### config.mk
export PLATFORM = asap7
export DESIGN_NAME = bcd_rtc_clock_flat
export DESIGN_NICKNAME = d
export VERILOG_FILES = /design/src/rtl/bcd_rtc_clock_pkg.sv /design/src/rtl/bcd_rtc_clock_if.sv /design/src/rtl/bcd_mod60_cnt.sv /design/src/rtl/bcd_rtc_clock.sv /design/src/flat_wrapper.sv
export SDC_FILE = /design/constraint.sdc
export NUM_CORES = 1
export LEC_CHECK = 0
export ABC_AREA = 1
export BUFFER_PORTS_ARGS = -buffer_cell BUFx2_ASAP7_75t_R
export CORE_MARGIN = 2.5
export CORE_UTILIZATION = 55
export CORNER = BC
export DETAILED_ROUTE_END_ITERATION = 16
export GPL_ROUTABILITY_DRIVEN = 0
export GPL_TIMING_DRIVEN = 0
export PLACE_DENSITY_LB_ADDON = 0.08
export RECOVER_POWER = 25
export SYNTH_ARGS = -nofsm -noshare
export SYNTH_HDL_FRONTEND = slang
export SYNTH_HIERARCHICAL = 1
export SYNTH_MINIMUM_KEEP_SIZE = 0
export SYNTH_SLANG_ARGS = --single-unit
export TNS_END_PERCENT = 30
### constraint.sdc
# times in ps, capacitances in fF
create_clock -name clk -period 1240 [get_ports clk]
set_clock_uncertainty 15 [all_clocks]
set_input_delay 248 -clock clk [delete_from_list [all_inputs] [get_ports clk]]
set_output_delay 248 -clock clk [all_outputs]
set_load 2 [all_outputs]
### src/rtl/bcd_rtc_clock_pkg.sv
// Shared BCD constants and helpers for the hh:mm:ss clock.
// Hour conversion helpers keep 12h and 24h forms interchangeable.
package rtc_pkg;

  localparam logic [7:0] BCD_00 = 8'h00;
  localparam logic [7:0] BCD_01 = 8'h01;
  localparam logic [7:0] BCD_11 = 8'h11;
  localparam logic [7:0] BCD_12 = 8'h12;
  localparam logic [7:0] BCD_23 = 8'h23;
  localparam logic [7:0] BCD_59 = 8'h59;

  typedef struct packed {
    logic       pm;
    logic [7:0] hh;
  } hour_t;

  function automatic logic [6:0] bcd2bin(
    input logic [7:0] v
  );
    return {3'b0, v[7:4]} * 7'd10
         + {3'b0, v[3:0]};
  endfunction

  function automatic logic [7:0] bin2bcd(
    input logic [6:0] b
  );
    logic [6:0] t;
    logic [6:0] u;
    t = b / 7'd10;
    u = b % 7'd10;
    return 8'({t, 4'h0} | {4'h0, u});
  endfunction

  function automatic logic [7:0] bcd_inc_wrap(
    input logic [7:0] val,
    input logic [7:0] max
  );
    if (val == max)
      return BCD_00;
    if (val[3:0] == 4'd9)
      return {val[7:4] + 4'd1, 4'h0};
    return {val[7:4], val[3:0] + 4'd1};
  endfunction

  function automatic logic bcd_valid(
    input logic [7:0] val,
    input logic [7:0] max
  );
    return (val[7:4] <= 4'd9)
        && (val[3:0] <= 4'd9)
        && (val <= max);
  endfunction

  function automatic logic [7:0] hr12_to_24(
    input logic [7:0] hh,
    input logic       pm
  );
    if (hh == BCD_12)
      return pm ? BCD_12 : BCD_00;
    if (pm)
      return bin2bcd(bcd2bin(hh) + 7'd12);
    return hh;
  endfunction

  function automatic hour_t hr24_to_12(
    input logic [7:0] hh
  );
    hour_t      r;
    logic [6:0] b;
    logic [6:0] h;
    b    = bcd2bin(hh);
    r.pm = (b >= 7'd12);
    h    = r.pm ? b - 7'd12 : b;
    if (h == 7'd0)
      h = 7'd12;
    r.hh = bin2bcd(h);
    return r;
  endfunction

endpackage

### src/rtl/bcd_rtc_clock_if.sv
// Control/time bundle between the host side and the RTC.
// master drives controls, slave returns the registered time.
interface bcd_rtc_clock_if;

  logic       ena;
  logic       mode24;
  logic       load;
  logic [7:0] load_hh;
  logic [7:0] load_mm;
  logic [7:0] load_ss;
  logic       load_pm;
  logic [7:0] alarm_hh;
  logic [7:0] alarm_mm;
  logic       alarm_pm;
  logic       alarm_clr;
  logic [7:0] hh;
  logic [7:0] mm;
  logic [7:0] ss;
  logic       pm;
  logic       sec_tick;
  logic       alarm_flag;
  logic       load_err;

  modport master (
    output ena, mode24, load,
    output load_hh, load_mm, load_ss,
    output load_pm,
    output alarm_hh, alarm_mm,
    output alarm_pm, alarm_clr,
    input  hh, mm, ss, pm,
    input  sec_tick, alarm_flag,
    input  load_err
  );

  modport slave (
    input  ena, mode24, load,
    input  load_hh, load_mm, load_ss,
    input  load_pm,
    input  alarm_hh, alarm_mm,
    input  alarm_pm, alarm_clr,
    output hh, mm, ss, pm,
    output sec_tick, alarm_flag,
    output load_err
  );

endinterface

### src/rtl/bcd_mod60_cnt.sv
// 8-bit BCD counter 00..59 with load and wrap carry.
// nxt exposes the value the counter takes at the next edge.
module bcd_mod60_cnt
  import rtc_pkg::*;
(
  input  logic       clk,
  input  logic       reset,
  input  logic       inc,
  input  logic       load,
  input  logic [7:0] load_val,
  output logic [7:0] q,
  output logic [7:0] nxt,
  output logic       carry_out
);

  logic [7:0] cnt_q;
  logic [7:0] cnt_d;

  always_comb begin
    cnt_d     = cnt_q;
    carry_out = 1'b0;
    if (load) begin
      cnt_d = load_val;
    end else if (inc) begin
      cnt_d     = bcd_inc_wrap(cnt_q, BCD_59);
      carry_out = (cnt_q == BCD_59);
    end
  end

  always_ff @(posedge clk) begin
    if (reset)
      cnt_q <= BCD_00;
    else
      cnt_q <= cnt_d;
  end

  assign q   = cnt_q;
  assign nxt = cnt_d;

endmodule

### src/rtl/bcd_rtc_clock.sv
// BCD hh:mm:ss clock with ena prescaler, 12h/24h mode,
// validated time load and minute-resolution alarm.
module bcd_rtc_clock
  import rtc_pkg::*;
#(
  parameter int TICK_DIV = 1,
  parameter bit ALARM_EN = 1'b1
) (
  input logic            clk,
  input logic            reset,
  bcd_rtc_clock_if.slave bus
);

  localparam int PW =
    (TICK_DIV > 1) ? $clog2(TICK_DIV) : 1;
  localparam logic [PW-1:0] PRE_MAX =
    PW'(TICK_DIV - 1);

  logic [PW-1:0] pre_q, pre_d;
  logic [7:0]    hh_q, hh_d, hh_t;
  logic          pm_q, pm_d, pm_t;
  logic          mode_q, mode_d;
  logic          act_q, act_d;
  logic          tick_q, tick_d;
  logic          err_q, err_d;
  logic          alm_q, alm_d;

  logic          tick;
  logic          hh_ok;
  logic          load_ok;
  logic          adv;
  logic          ss_carry;
  logic          mm_carry;
  logic          alarm_hit;
  logic [7:0]    ss_q, ss_nxt;
  logic [7:0]    mm_q, mm_nxt;
  hour_t         h12;

  always_comb begin
    pre_d = pre_q;
    tick  = 1'b0;
    if (bus.ena) begin
      if (pre_q == PRE_MAX) begin
        pre_d = '0;
        tick  = 1'b1;
      end else begin
        pre_d = pre_q + PW'(1);
      end
    end
    if (load_ok)
      pre_d = '0;
  end

  // hour range depends on the format the registers hold now
  always_comb begin
    hh_ok = act_q
      ? bcd_valid(bus.load_hh, BCD_23)
      : bcd_valid(bus.load_hh, BCD_12)
        && (bus.load_hh != BCD_00);
    load_ok = bus.load && hh_ok
      && bcd_valid(bus.load_mm, BCD_59)
      && bcd_valid(bus.load_ss, BCD_59);
    adv = tick && !load_ok;
  end

  bcd_mod60_cnt u_ss (
    .clk       (clk),
    .reset     (reset),
    .inc       (adv),
    .load      (load_ok),
    .load_val  (bus.load_ss),
    .q         (ss_q),
    .nxt       (ss_nxt),
    .carry_out (ss_carry)
  );

  bcd_mod60_cnt u_mm (
    .clk       (clk),
    .reset     (reset),
    .inc       (ss_carry),
    .load      (load_ok),
    .load_val  (bus.load_mm),
    .q         (mm_q),
    .nxt       (mm_nxt),
    .carry_out (mm_carry)
  );

  always_comb begin
    hh_t = hh_q;
    pm_t = pm_q;
    unique case (1'b1)
      load_ok: begin
        hh_t = bus.load_hh;
        pm_t = act_q ? (bus.load_hh >= BCD_12)
                     : bus.load_pm;
      end
      mm_carry && act_q: begin
        hh_t = bcd_inc_wrap(hh_q, BCD_23);
        pm_t = (hh_t >= BCD_12);
      end
      mm_carry && !act_q: begin
        hh_t = (hh_q == BCD_12)
          ? BCD_01
          : bcd_inc_wrap(hh_q, BCD_12);
        pm_t = pm_q ^ (hh_q == BCD_11);
      end
      default: ;
    endcase
  end

  // conversion acts on the already advanced hour
  always_comb begin
    mode_d = bus.mode24;
    act_d  = act_q;
    hh_d   = hh_t;
    pm_d   = pm_t;
    h12    = hr24_to_12(hh_t);
    if (mode_q != act_q) begin
      act_d = mode_q;
      if (mode_q) begin
        hh_d = hr12_to_24(hh_t, pm_t);
      end else begin
        hh_d = h12.hh;
        pm_d = h12.pm;
      end
    end
  end

  always_comb begin
    alarm_hit = ALARM_EN && adv
      && (ss_nxt == BCD_00)
      && (mm_nxt == bus.alarm_mm)
      && (hh_t == bus.alarm_hh)
      && (act_q || (pm_t == bus.alarm_pm));
    alm_d = alm_q;
    if (alarm_hit)
      alm_d = 1'b1;
    else if (bus.alarm_clr)
      alm_d = 1'b0;
    tick_d = adv;
    err_d  = bus.load && !load_ok;
  end

  always_ff @(posedge clk) begin
    if (reset) begin
      pre_q  <= '0;
      hh_q   <= bus.mode24 ? BCD_00 : BCD_12;
      pm_q   <= 1'b0;
      mode_q <= bus.mode24;
      act_q  <= bus.mode24;
      tick_q <= 1'b0;
      err_q  <= 1'b0;
      alm_q  <= 1'b0;
    end else begin
      pre_q  <= pre_d;
      hh_q   <= hh_d;
      pm_q   <= pm_d;
      mode_q <= mode_d;
      act_q  <= act_d;
      tick_q <= tick_d;
      err_q  <= err_d;
      alm_q  <= alm_d;
    end
  end

  assign bus.hh         = hh_q;
  assign bus.mm         = mm_q;
  assign bus.ss         = ss_q;
  assign bus.pm         = pm_q;
  assign bus.sec_tick   = tick_q;
  assign bus.alarm_flag = alm_q;
  assign bus.load_err   = err_q;

endmodule
### src/flat_wrapper.sv
// flat-port wrapper written by rule: the top's interface ports become plain ports
module bcd_rtc_clock_flat import rtc_pkg::*;
#(
  parameter int TICK_DIV = 1,
  parameter bit ALARM_EN = 1'b1
)
  (clk, reset, bus_ena, bus_mode24, bus_load, bus_load_hh, bus_load_mm, bus_load_ss, bus_load_pm, bus_alarm_hh, bus_alarm_mm, bus_alarm_pm, bus_alarm_clr, bus_hh, bus_mm, bus_ss, bus_pm, bus_sec_tick, bus_alarm_flag, bus_load_err);
  bcd_rtc_clock_if bus_i ();
  input logic clk;
  input logic reset;
  input wire logic [$bits(bus_i.ena)-1:0] bus_ena;
  input wire logic [$bits(bus_i.mode24)-1:0] bus_mode24;
  input wire logic [$bits(bus_i.load)-1:0] bus_load;
  input wire logic [$bits(bus_i.load_hh)-1:0] bus_load_hh;
  input wire logic [$bits(bus_i.load_mm)-1:0] bus_load_mm;
  input wire logic [$bits(bus_i.load_ss)-1:0] bus_load_ss;
  input wire logic [$bits(bus_i.load_pm)-1:0] bus_load_pm;
  input wire logic [$bits(bus_i.alarm_hh)-1:0] bus_alarm_hh;
  input wire logic [$bits(bus_i.alarm_mm)-1:0] bus_alarm_mm;
  input wire logic [$bits(bus_i.alarm_pm)-1:0] bus_alarm_pm;
  input wire logic [$bits(bus_i.alarm_clr)-1:0] bus_alarm_clr;
  output wire logic [$bits(bus_i.hh)-1:0] bus_hh;
  output wire logic [$bits(bus_i.mm)-1:0] bus_mm;
  output wire logic [$bits(bus_i.ss)-1:0] bus_ss;
  output wire logic [$bits(bus_i.pm)-1:0] bus_pm;
  output wire logic [$bits(bus_i.sec_tick)-1:0] bus_sec_tick;
  output wire logic [$bits(bus_i.alarm_flag)-1:0] bus_alarm_flag;
  output wire logic [$bits(bus_i.load_err)-1:0] bus_load_err;
  assign bus_i.ena = bus_ena;
  assign bus_i.mode24 = bus_mode24;
  assign bus_i.load = bus_load;
  assign bus_i.load_hh = bus_load_hh;
  assign bus_i.load_mm = bus_load_mm;
  assign bus_i.load_ss = bus_load_ss;
  assign bus_i.load_pm = bus_load_pm;
  assign bus_i.alarm_hh = bus_alarm_hh;
  assign bus_i.alarm_mm = bus_alarm_mm;
  assign bus_i.alarm_pm = bus_alarm_pm;
  assign bus_i.alarm_clr = bus_alarm_clr;
  assign bus_hh = bus_i.hh;
  assign bus_mm = bus_i.mm;
  assign bus_ss = bus_i.ss;
  assign bus_pm = bus_i.pm;
  assign bus_sec_tick = bus_i.sec_tick;
  assign bus_alarm_flag = bus_i.alarm_flag;
  assign bus_load_err = bus_i.load_err;
  bcd_rtc_clock #(.TICK_DIV(TICK_DIV), .ALARM_EN(ALARM_EN)) u_core (.clk(clk), .reset(reset), .bus(bus_i));
endmodule
* Word level (Yosys, flattened, before mapping) *
Index checks and enable logic that the tools add are counted.
W data, S select, Z words.

storage, ports and cells
  flip-flop bits (word level) = 31
  bits in latches = 0
  memory bits (writable) = 0
  bits in read-only memories = 0
  bits of input ports = 48
  output and inout bits = 28
  memories = 0

cells by class
  add/sub/neg operators = 10
  multiply operators = 1
  div/mod/pow operators = 4
  magnitude comparators = 13
  eq/ne operators = 13
  shifts and indexed selects = 0
  multiplexer cells = 79
  bitwise gates (word level) = 3
  reductions and logical operators = 28

operators with widths
  cell                   count
  $mux W8                28
  $mux W1                45
  $add A4 B1 Y4 const B  6
  $eq A8 B5 Y1 const B   3
  $le A4 B4 Y1 const B   6
  $pmux W8 S3            1
  $logic_and A1 B1 Y1    19
  $eq A8 B7 Y1 const B   2
  $eq A8 B8 Y1           2
  $ge A8 B5 Y1 const B   2
  $le A8 B7 Y1 const B   2
  $or A8 B7 Y8           2
  $div A7 B4 Y7 const B  2
  $mod A7 B4 Y7 const B  2
  $mux W7                2
  $eq A4 B4 Y1 const B   3
  $mux W5                2
  $eq A8 B6 Y1 const B   1
  $le A8 B5 Y1 const B   1
  $le A8 B6 Y1 const B   1
  $logic_not A8 Y1       1
  $reduce_bool A8 Y1     1
  $add A7 B4 Y7          1
  $add A7 B4 Y7 const B  1
  other kinds (13)       15

* Depth between registers and ports, before layout *
Gate-level depths: netlist of run 1.

  word-level depth = 34
  depth in mapped cells = 48
  mapped depth without buffers = 47

* Modules after synthesis *
Netlist of run 1, hierarchy kept.

by module, submodules not included
  module         instances  cells each  area an instance (um2)
  bcd_rtc_clock  1          480         49.382
  bcd_mod60_cnt  2          80          9.579

* Worst setup path after synthesis of run 1 *
Ideal clock, no wire load.

  kind = input -> register
  start point = input port bus_load_hh[1]
  end point = register u_core.hh_q[1], in the netlist u_core/bus.hh[1]
  setup time = 15.1 ps
  arrival = 983.3 ps
  data required time = 1209.9 ps
  path slack = 226.6 ps
  stages = 45
  path through = BUFx6f INVx2 NAND2x1 INVx2 NAND2x1 NOR2x1 OAI21x1 NAND2x1 AND2x2 NAND3x1 NOR2x2 AND3x1 NAND3x1 NOR2x2 AND3x1 INVx1 NOR2x1 NAND2x2 [... 9 more ...] AOI21x1 NAND2x1 INVx1 AOI21x1 OAI21x1 XOR2x2 XOR2x2 AOI21x1 INVx1 OAI21x1 NOR2x1 OAI21x1 NAND2x1 AOI21x1 OAI21x1 NAND2x1 AOI21x1 OAI21x1

between the ends
  cells in the longest elaborated chain, start to end = 27
  elaborated cells on any way between the ends = 52
  classes of those cells = add/sub (3); mul (1); div (2); order compare (5); eq/ne (1); mux (25); bitwise (2); reduce/logical (13)

ends and longest elaborated chain
  element                                                               line                                              text
  from (decl)                                                           flat_wrapper.sv:14                                input wire logic [$bits(bus_i.load_hh)-1:0] bus_load_hh;
  parallel branches: the longest is 4 deep, another holds $le A8 B5 Y1  n/a
  $mux W1 *                                                             bcd_rtc_clock.sv:57                               ? bcd_valid(bus.load_hh, BCD_23)
  $logic_and A1 B1 Y1 *                                                 bcd_rtc_clock.sv:60                               load_ok = bus.load && hh_ok
  $logic_and A1 B1 Y1 *                                                 bcd_rtc_clock.sv:61                               && bcd_valid(bus.load_mm, BCD_59)
  $logic_and A1 B1 Y1 *                                                 bcd_rtc_clock.sv:62                               && bcd_valid(bus.load_ss, BCD_59);
  $logic_not A1 Y1 *                                                    bcd_rtc_clock.sv:63                               adv = tick && !load_ok;
  $logic_and A1 B1 Y1 *                                                 bcd_rtc_clock.sv:63
  named net u_core.adv                                                  bcd_rtc_clock.sv:31                               logic adv;
  [... 2 more ...]                                                      n/a
  named net u_core.ss_carry                                             bcd_rtc_clock.sv:32                               logic ss_carry;
  [... 2 more ...]                                                      n/a
  named net u_core.mm_carry                                             bcd_rtc_clock.sv:33                               logic mm_carry;
  [... 5 more ...]                                                      n/a
  $mux W7 / $mod A7 B4 Y7 (equally long branches)                       bcd_rtc_clock_pkg.sv:73, bcd_rtc_clock_pkg.sv:30
  $logic_not A7 Y1 / $or A8 B7 Y8 (equally long branches)               bcd_rtc_clock_pkg.sv:74, bcd_rtc_clock_pkg.sv:31
  $mux W7 / $mux W8 (equally long branches)                             bcd_rtc_clock_pkg.sv:74, bcd_rtc_clock_pkg.sv:60
  $mod A7 B4 Y7 / $mux W8 (equally long branches)                       bcd_rtc_clock_pkg.sv:30, bcd_rtc_clock_pkg.sv:62
  $or A8 B7 Y8 / $mux W8 (equally long branches)                        bcd_rtc_clock_pkg.sv:31, bcd_rtc_clock_pkg.sv:60
  $mux W8                                                               bcd_rtc_clock.sv:120                              if (mode_q) begin
  $mux W8 *                                                             bcd_rtc_clock.sv:118                              if (mode_q != act_q) begin
  $mux W8 *                                                             bcd_rtc_clock.sv:145                              if (reset) begin
  to (signal assigned)                                                  bcd_rtc_clock.sv:147                              hh_q <= bus.mode24 ? BCD_00 : BCD_12;
  to (signal assigned)                                                  bcd_rtc_clock.sv:156                              hh_q <= hh_d;
  to (decl)                                                             bcd_rtc_clock.sv:20                               logic [7:0] hh_q, hh_d, hh_t;

Mark *: on every way through the listed nets, which the timed path passes. The select of a mux whose other input is x is not followed.
A chain may end at the register's enable or synchronous reset.

* Worst setup path after layout of run 1 *
  start point = input port bus_load_hh[2]
  end point = register u_core.hh_q[1], in the netlist u_core/bus.hh[1]

The elaborated chain is that of the path after synthesis.

==> flow_summary.json, run 1 <==
{
  "outcome": "finished clean",
  "start_util_pct": 57.1,
  "cts_root_buf": "BUFx4",
  "rr_worst_depth": 43,
  "dieArea_um2": 261,
  "path_depth": 45,
  "ys_seq_area_share_pct": 12.8,
  "synth_cells": 640,
  "power_frac_seq_pct": 9.3,
  "holdWs_ps": 33.7,
  "slowest_stage": "FAx1",
  "critPathLaunchType": "primary input",
  "grt_max_degree": 15,
  "p_total_mw": 0.481,
  "path_class": "primary input to register",
  "fp.dieH_um": 16.2,
  "wl_per_cell_um": 1.88,
  "final_antenna_net_count": 0,
  "syn-num-nets": 689,
  "netlist-cell-type-count": 37,
  "clockBufferDepth": 2,
  "cap_violations": 0,
  "cp_max_fo": 7,
  "critPathLaunch": "bus_load_hh[2]",
  "most-common-layout-cells": "NAND2x1, INVx1, BUFx2",
  "via_per_inst": 6.56,
  "finalSetupViolCount": 0,
  "cts_sinks": 30,
  "crit_buf_inv": 7,
  "tightest_slew_ps": 63.0,
  "p_sw_share_pct": 56.1,
  "numPortBuffers": 72,
  "ctsResizeCount": 0,
  "avgSynthCellArea_um2": 0.107,
  "fin_setup_tns_ps": 0,
  "p_clk_share_pct": 8.6,
  "track_usage_pct": 6.92,
  "rrSetupSlack_ps": 372,
  "syn-cell-area_um2": 68.5,
  "drc": 0,
  "ios": 76,
  "r2r_end": "u_core/bus.hh[1]",
  "slew_headroom_pct": 80.3,
  "cts_max_level": 2,
  "crit_end": "u_core/bus.hh[1]",
  "num-nets-final": 768,
  "cp.arrival_ps": 1080,
  "critPathMaxStageDelay_ps": 54,
  "drt-initial-drc-count": 64,
  "crit_family": "simple AND/OR/NAND/NOR gates",
  "die_w_um": 16.2,
  "fp.coreArea_um2": 120,
  "final_common_cell": "NAND2x1",
  "period_minus_slack_ps": 1063,
  "clkLatencyLatePin_ps": 41,
  "tritoncts": "built",
  "synth_seq_cells": 30,
  "drv_slew": 0,
  "path_clk_slew_ps": 15,
  "postCtsSetupRepairBufs": 0,
  "rsz0062_at_grt": "no",
  "hold_violations": 0,
  "syn_to_final_growth_pct": 12.9,
  "cp_common_cell": "NAND2x1",
  "max-vdd-ir-drop_uv": 3870,
  "max_freq_mhz": 941,
  "grt_pass1_vias": 5043,
  "required_ps": 1257,
  "rows": 40,
  "power_density_nw_per_um2": 6210,
  "drive_gt1_share_pct": 32.5,
  "grt_pass1_wl_um": 2440,
  "p_sw_mw": 0.269,
  "period_share_pct": 85.7,
  "ys_warn_count": 35,
  "hp-class": "register to register",
  "comb_power_share_pct": 82.1,
  "cts_buffers": 5,
  "regToRegStartpoint": "u_core/act_q",
  "hold_buffers": 0,
  "num-fill-cells": 670,
  "wirelength_um": 1500,
  "vias": 5247,
  "p_int_mw": 0.211,
  "num_antenna_cells": 0,
  "overflow": 0,
  "end_kind": "register",
  "dp_hpwl_um": 1350,
  "fin_util_pct": 64.4,
  "drt_pre_antenna_iters": 4,
  "cellLeakagePower_nw": 51.8
}
-- layout make-up --
| type | instances | area [um2] | share of cell area, % |
|---|---|---|---|
| Multi-Input combinational cell | 488 | 53.4 | 69.0 |
| Sequential cell | 30 | 8.75 | 11.3 |
| Inverter | 112 | 5.45 | 7.05 |
| Timing Repair Buffer | 72 | 5.25 | 6.78 |
| Tap cell | 80 | 2.33 | 3.02 |
| Clock buffer | 8 | 1.30 | 1.68 |
| Buffer | 10 | 0.904 | 1.17 |
-- worst min-delay path by stage --
stage                          startpoint               endpoint  depth (start not counted)
global route        u_core/bus.alarm_flag  u_core/bus.alarm_flag                          2
finish              u_core/bus.alarm_flag  u_core/bus.alarm_flag                          2
global placement    u_core/bus.alarm_flag  u_core/bus.alarm_flag                          2
detailed placement  u_core/bus.alarm_flag  u_core/bus.alarm_flag                          2
floorplan           u_core/bus.alarm_flag  u_core/bus.alarm_flag                          2
CTS                 u_core/bus.alarm_flag  u_core/bus.alarm_flag                          2
-- layer usage --
| layer | wire [um] | vias up | track usage, % |
|---|---|---|---|
| M1 | - | 2213 | - |
| M2 | 601 | 2757 | 15.7 |
| M3 | 729 | 238 | 14.2 |
| M4 | 134 | 39 | 2.14 |
| M5 | 37 | 0 | 1.30 |
| M6 | 0 | 0 | 0 |
| M7 | 0 | - | 0 |
-- tightest hold or removal path, stage by stage, from the launching register on --
cell	delay (ps)
DFFHQNx1	38
OR2x2	16
AOI21x1	6
-- registers in the layout, indices dropped and copies added (netlist names) --
name,flops
u_core/u_mm/q,8
u_core/bus.pm,1
u_core/bus.load_err,1
u_core/bus.alarm_flag,1
u_core/act_q,1
u_core/bus.hh,8
u_core/bus.sec_tick,1
u_core/mode_q,1
u_core/u_ss/q,8
-- through the flow --
| stage | setup WS, ps | instance area [um2] | cells |
|---|---|---|---|
| after floorplan | 227 | 68.5 | 640 |
| after global placement | 148 | 76.1 | 792 |
| after detailed placement | 138 | 76.1 | 792 |
| after CTS | 184 | 77.4 | 800 |
| after global routing | 138 | 77.4 | 800 |
| final | 177 | 77.4 | 800 |
-- power by group through the flow --
stage	clock network, mW	logic, mW	registers (mW)
after floorplan	0	0.360	0.0455
after global routing	0.0431	0.414	0.0449
after CTS	0.0419	0.397	0.0448
after global placement	0	0.392	0.0461
final	0.0415	0.394	0.0448
after detailed placement	0	0.396	0.0459
-- logic make-up after synthesis --
| family | Yosys count | share of synthesized area (%) |
|---|---|---|
| xor+xnor | 24 | 5.66 |
| compound gates | 180 | 29.7 |
| simple gates | 283 | 42.3 |
| buf+inv | 122 | 9.27 |
| flops | 30 | 12.8 |
| fa+ha+maj | 1 | 0.298 |
-- synth_stat cells --
library cell,count,share of area [%]
AND2x2,32,4.1
AND2x4,5,1.1
AND3x1,12,1.5
AO21x1,25,3.2
AO21x2,6,0.89
AO221x1,3,0.64
AO22x1,6,1.1
AOI211x1,2,0.51
AOI21x1,69,12
AOI22x1,1,0.21
BUFx2,6,0.64
BUFx3,2,0.26
BUFx6f,2,0.43
DFFHQNx1,30,13
FAx1,1,0.30
INVx1,87,5.6
INVx2,16,1.4
INVx3,7,0.74
INVx5,2,0.30
NAND2x1,94,12
NAND2x2,16,3.4
NAND3x1,14,3.3
NAND3x2,2,0.85
NOR2x1,67,8.6
NOR2x2,12,2.6
NOR3x1,8,1.9
OA211x2,3,0.51
OA21x2,14,2.1
OAI21x1,49,8.3
OAI22x1,2,0.43
OR2x2,6,0.77
OR2x4,2,0.34
OR3x1,2,0.26
OR4x1,5,0.74
OR5x1,6,1.0
XOR2x1,2,0.51
XOR2x2,22,5.1
Note: power is estimated with default switching activity, not from simulation.
==> run 2, diff against run 1 <==
--- a/config.mk
+++ b/config.mk
@@ -5,7 +5,7 @@
 export SDC_FILE = /design/constraint.sdc
 export NUM_CORES = 1
 export LEC_CHECK = 0
-export ABC_AREA = 1
+export ABC_AREA = 0
 export BUFFER_PORTS_ARGS = -buffer_cell BUFx2_ASAP7_75t_R
 export CORE_MARGIN = 2.5
 export CORE_UTILIZATION = 55
==> run 2 against run 1 <==
Effect of this change:
- non-clock buffer count up 31
- register-to-register slack better by 25 ps
- count of clock-buffer cells in the layout is the same
- via count up 31%
- clock power rose by 3%
- critical path depth is 11 lower
- routed wire length up 36%
- final cell count grew 1.8%
- die area is 6.0% higher
- largest cell class unchanged
- largest power group unchanged
==> flow_summary.json, run 2 <==
{
  "p_clk_share_pct": 7.7,
  "max_freq_mhz": 969,
  "period_minus_slack_ps": 1032,
  "required_ps": 1254,
  "grt_pass1_wl_um": 3140,
  "syn-num-nets": 697,
  "p_int_mw": 0.296,
  "path_depth": 34,
  "whs_path_depth": 2,
  "outcome": "finished clean",
  "ios": 76,
  "drc": 0,
  "cap_violations": 0,
  "max-vdd-ir-drop_uv": 2970,
  "crit_family": "simple AND/OR/NAND/NOR gates",
  "synth_seq_cells": 30,
  "cts_sinks": 30,
  "overflow": 0,
  "synth_cells": 648,
  "tightest_slew_ps": 100,
  "via_per_inst": 8.42,
  "ys_seq_area_share_pct": 11.7,
  "crit_buf_inv": 11,
  "grt_max_degree": 13,
  "grt_pass1_vias": 6015,
  "comb_power_share_pct": 84.3,
  "tritoncts": "built",
  "drt-initial-drc-count": 244,
  "synth_area_leader_cell": "DFFHQNx1",
  "ctsResizeCount": 0,
  "num_antenna_cells": 0,
  "synth_top_area_share_pct": 11.7,
  "drt_pre_antenna_iters": 4,
  "vias": 6855,
  "hp-class": "register to register",
  "drv_slew": 0,
  "gr-max-usage-layer": "M2",
  "drive_gt1_share_pct": 46.2,
  "power_frac_seq_pct": 8.0,
  "slew_headroom_pct": 68.7,
  "dp_hpwl_um": 1630,
  "finalSetupViolCount": 0,
  "syn-cell-area_um2": 74.5,
  "syn_to_final_growth_pct": 12.1,
  "ys_warn_count": 35,
  "p_total_mw": 0.557,
  "wl_per_cell_um": 2.51,
  "cp_common_cell": "INVx1",
  "avgSynthCellArea_um2": 0.115,
  "p_sw_mw": 0.261,
  "period_share_pct": 83.3,
  "synth.cells.most_frequent": "AND2x2, INVx1, AO21x1",
  "synth_area_leaders": "DFFHQNx1, AND2x2, AO21x1",
  "cts_buffers": 5,
  "synth-main-ff-cell": "DFFHQNx1",
  "power_density_nw_per_um2": 6670,
  "critPathLaunchType": "primary input",
  "fp.coreArea_um2": 131,
  "async_flop_share_pct": 0,
  "die_w_um": 16.6,
  "clockBufferDepth": 2,
  "dieArea_um2": 277,
  "cp_max_fo": 12,
  "p_sw_share_pct": 46.8,
  "cts_root_buf": "BUFx4",
  "hold_violations": 0,
  "final_antenna_net_count": 0,
  "wl_m4_um": 266,
  "netlist-cell-type-count": 54,
  "cellLeakagePower_nw": 59.2,
  "final_common_cell": "BUFx2",
  "num-nets-final": 778,
  "wirelength_um": 2040,
  "fin_util_pct": 63.7,
  "cts_max_level": 2,
  "most-common-layout-cells": "BUFx2, INVx1, AND2x2",
  "slowest_stage": "OR3x4",
  "track_usage_pct": 8.43,
  "rr_worst_depth": 32,
  "start_util_pct": 56.9,
  "final.setup.worst_slack_ps": 208,
  "end_kind": "register",
  "cp.arrival_ps": 1047,
  "rows": 42,
  "postCtsSetupRepairBufs": 0,
  "rsz0062_at_grt": "no",
  "grt_util_m3_pct": 17.0,
  "fin_setup_tns_ps": 0,
  "wl_m3_um": 975,
  "pre_cts_ws_ps": 196,
  "clkLatencyLatePin_ps": 43,
  "path_class": "primary input to register",
  "numPortBuffers": 74,
  "wl_m2_um": 740,
  "path_clk_slew_ps": 15,
  "hold_buffers": 0,
  "critPathMaxStageDelay_ps": 40,
  "use_m2_pct": 19.5,
  "gr-usage-m4_pct": 2.32,
  "fp.dieH_um": 16.6,
  "holdWs_ps": 35.1
}
==> run 2: cell count changes after synthesis, sizes merged, moves of 25 or more <==
cell and change:
BUF +29, AOI21 -60, NOR2 -52, INV -52
OAI21 -29, NAND2 -79, AND3 +30, AND4 +27
XNOR2 +25
==> run 2: metal layers <==
layer	part of all wire, %	vias to the layer above
M1	-	2582
M5	2.9	0
M4	13	59
M7	0	-
M3	48	590
M6	0	0
M2	36	3624
==> run 2: tightest hold or removal path, cell delays in order (launching register included) <==
cell	delay (ps)
DFFHQNx1	39
OA21x2	18
NOR2x1	6
==> run 2: worst paths after layout <==
check,startpoint,end,slack [ps]
setup / recovery,bus_load_hh[1],u_core/bus.hh[3],208
hold / removal,u_core/bus.alarm_flag,u_core/bus.alarm_flag,35
setup reg to reg,u_core/act_q,u_core/bus.hh[3],397
hold reg to reg,u_core/bus.alarm_flag,u_core/bus.alarm_flag,35
==> run 2: cells by family after synthesis <==
group	after synthesis	synth area share [%]
and+or+nand+nor	261	33.6
buffers and inverters	99	9.18
AOI/OAI and AO/OA	218	36.9
adders and majority gates	5	0.978
DFF	30	11.7
xor gates and xnor gates	35	7.53
==> run 2: layout make-up <==
cell class	instances	area [um2]
sequential	30	8.75
buffer	39	3.89
multi-input combinational	519	58.9
inverter	60	2.86
clock buffer	8	1.30
timing repair buffer	74	5.39
tap	84	2.45
fill	760	47.5
==> run 2: metrics by stage <==
step,cell area [um2],instances
2_1_floorplan,74.5,648
3_3_place_gp,82.3,806
3_5_place_dp,82.3,806
4_1_cts,83.6,814
5_1_grt,83.5,814
6_report,83.5,814
==> run 2: power groups by stage <==
| stage | Clock, mW | Sequential (mW) | Combinational (mW) |
|---|---|---|---|
| after global placement | 0 | 0.0459 | 0.461 |
| after floorplan | 0 | 0.0453 | 0.411 |
| after global routing | 0.0439 | 0.0448 | 0.484 |
| after detailed placement | 0 | 0.0458 | 0.465 |
| final | 0.0429 | 0.0446 | 0.469 |
| after CTS | 0.0426 | 0.0446 | 0.466 |
==> run 3, diff against run 2 <==
--- a/config.mk
+++ b/config.mk
@@ -5,10 +5,10 @@
 export SDC_FILE = /design/constraint.sdc
 export NUM_CORES = 1
 export LEC_CHECK = 0
-export ABC_AREA = 0
+export ABC_AREA = 1
 export BUFFER_PORTS_ARGS = -buffer_cell BUFx2_ASAP7_75t_R
 export CORE_MARGIN = 2.5
-export CORE_UTILIZATION = 55
+export CORE_UTILIZATION = 54
 export CORNER = BC
 export DETAILED_ROUTE_END_ITERATION = 16
 export GPL_ROUTABILITY_DRIVEN = 0
==> constraint.sdc (replaced) <==
# times in ps, capacitances in fF
create_clock -name clk -period 925 [get_ports clk]
set_clock_uncertainty 15 [all_clocks]
set_input_delay 185 -clock clk [delete_from_list [all_inputs] [get_ports clk]]
set_output_delay 185 -clock clk [all_outputs]
set_load 2 [all_outputs]
==> run 3 against run 2 <==
Effect of this change:
- final cell count increased by 0.12%
- routed wire length decreased by 25%
- count of clock-buffer cells in the layout unchanged
- core utilization increased by 1.9 points
- combinational power increased by 17%
- die area decreased by 4.4%
- first-iteration DRC count decreased by 67%
==> flow_summary.json, run 3 (same netlist as run 1, synthesis figures left out) <==
{
  "grt_max_degree": 15,
  "num-nets-final": 783,
  "fin_util_pct": 65.7,
  "cellLeakagePower_nw": 54.0,
  "max_freq_mhz": 1110,
  "wirelength_um": 1540,
  "critPathLaunchType": "primary input",
  "rows": 40,
  "start_util_pct": 56.8,
  "dieArea_um2": 265,
  "period_share_pct": 97.1,
  "drt_pre_antenna_iters": 3,
  "slowest_stage": "FAx1",
  "tightest_slew_ps": 64.2,
  "die_w_um": 16.3,
  "drv_slew": 0,
  "end_kind": "register",
  "fp.coreArea_um2": 121,
  "critPathMaxStageDelay_ps": 51,
  "cp_max_fo": 8,
  "num-fill-cells": 752,
  "rrSetupSlack_ps": 141,
  "cts_max_level": 2,
  "finalSetupViolCount": 0,
  "drive_gt1_share_pct": 35.0,
  "period_minus_slack_ps": 899,
  "cts_sinks": 30,
  "dp_hpwl_um": 1360,
  "ios": 76,
  "hp-class": "register to register",
  "syn_to_final_growth_pct": 15.7,
  "clockBufferDepth": 2,
  "hold_buffers": 0,
  "cts_root_buf": "BUFx4",
  "slew_headroom_pct": 80.0,
  "most-common-layout-cells": "NAND2x1, INVx1, BUFx2",
  "fp.dieH_um": 16.3,
  "via_per_inst": 6.57,
  "numPortBuffers": 72,
  "vias": 5356,
  "clkLatencyLatePin_ps": 41,
  "holdWs_ps": 36.9,
  "outcome": "finished clean",
  "drt-initial-drc-count": 81,
  "final_common_cell": "NAND2x1",
  "path_clk_slew_ps": 16,
  "wl_per_cell_um": 1.89,
  "cap_violations": 0,
  "drc": 0,
  "cp.arrival_ps": 916,
  "cts_buffers": 5,
  "overflow": 0,
  "path_class": "primary input to register",
  "grt_pass1_wl_um": 2430,
  "final_antenna_net_count": 0,
  "max-vdd-ir-drop_uv": 4900,
  "num_antenna_cells": 0,
  "track_usage_pct": 6.94,
  "tritoncts": "built",
  "hold_violations": 0,
  "power_density_nw_per_um2": 8410,
  "grt_pass1_vias": 5108,
  "required_ps": 942
}
[run 3: power breakdown]
part | switching, mW | internal (mW)
clock network | 0.0185 | 0.0371
registers | 0.00460 | 0.0554
logic | 0.342 | 0.208
[run 3: layout make-up]
| class | count | area, um2 | share of cell area [%] |
|---|---|---|---|
| plain buffers | 10 | 0.904 | 1.14 |
| clock buffers | 8 | 1.30 | 1.64 |
| inverters | 112 | 5.42 | 6.84 |
| multi-input cells | 488 | 53.9 | 68.1 |
| flip-flops and latches | 30 | 8.75 | 11.0 |
| well taps | 80 | 2.33 | 2.94 |
| repair buffers | 87 | 6.62 | 8.35 |
[run 3: worst max-delay path, delay by kind of cell]
kind | cells | cell delay (ps)
AO/OA/AOI/OAI | 18 | 261
XOR/XNOR | 2 | 50
adder cells (fa/ha/maj) | 1 | 51
buffers and inverters | 5 | 69
AND/OR/NAND/NOR | 16 | 283
[run 3: final timing paths]
kind | start | to | cells past startpoint
hold reg to reg | u_core/bus.alarm_flag | u_core/bus.alarm_flag | 2
setup reg to reg | u_core/act_q | u_core/bus.hh[1] | 41
hold / removal | u_core/bus.alarm_flag | u_core/bus.alarm_flag | 2
setup / recovery | bus_load_hh[2] | u_core/bus.hh[1] | 42
[run 3: repair_timing]
item,CTS,global route
endpoints found under the setup margin,5,5
hold endpoints to repair,0,0
resized for setup,2,4
pin swaps,3,5
setup buffers,5,10
[run 3: metrics by stage]
stage	cells	TNS [ps]	setup WS, ps	cell area (um2)	power [mW]
global placement	792	-309	-71.7	76.2	0.586
floorplan	640	0	1.64	68.6	0.544
CTS	805	0	0.554	78.3	0.656
global route	815	-0.756	-0.756	79.3	0.695
finish	815	0	26.5	79.3	0.666
detailed placement	792	-343	-79.1	76.2	0.591
[run 3: metal layers]
metal	vias to the layer above	wire length, um	track usage [%]
M1	2242	-	-
M2	2872	607	15.1
M3	206	762	14.6
M4	36	135	2.33
M5	0	35	1.40
M6	0	0	0
M7	-	0	0
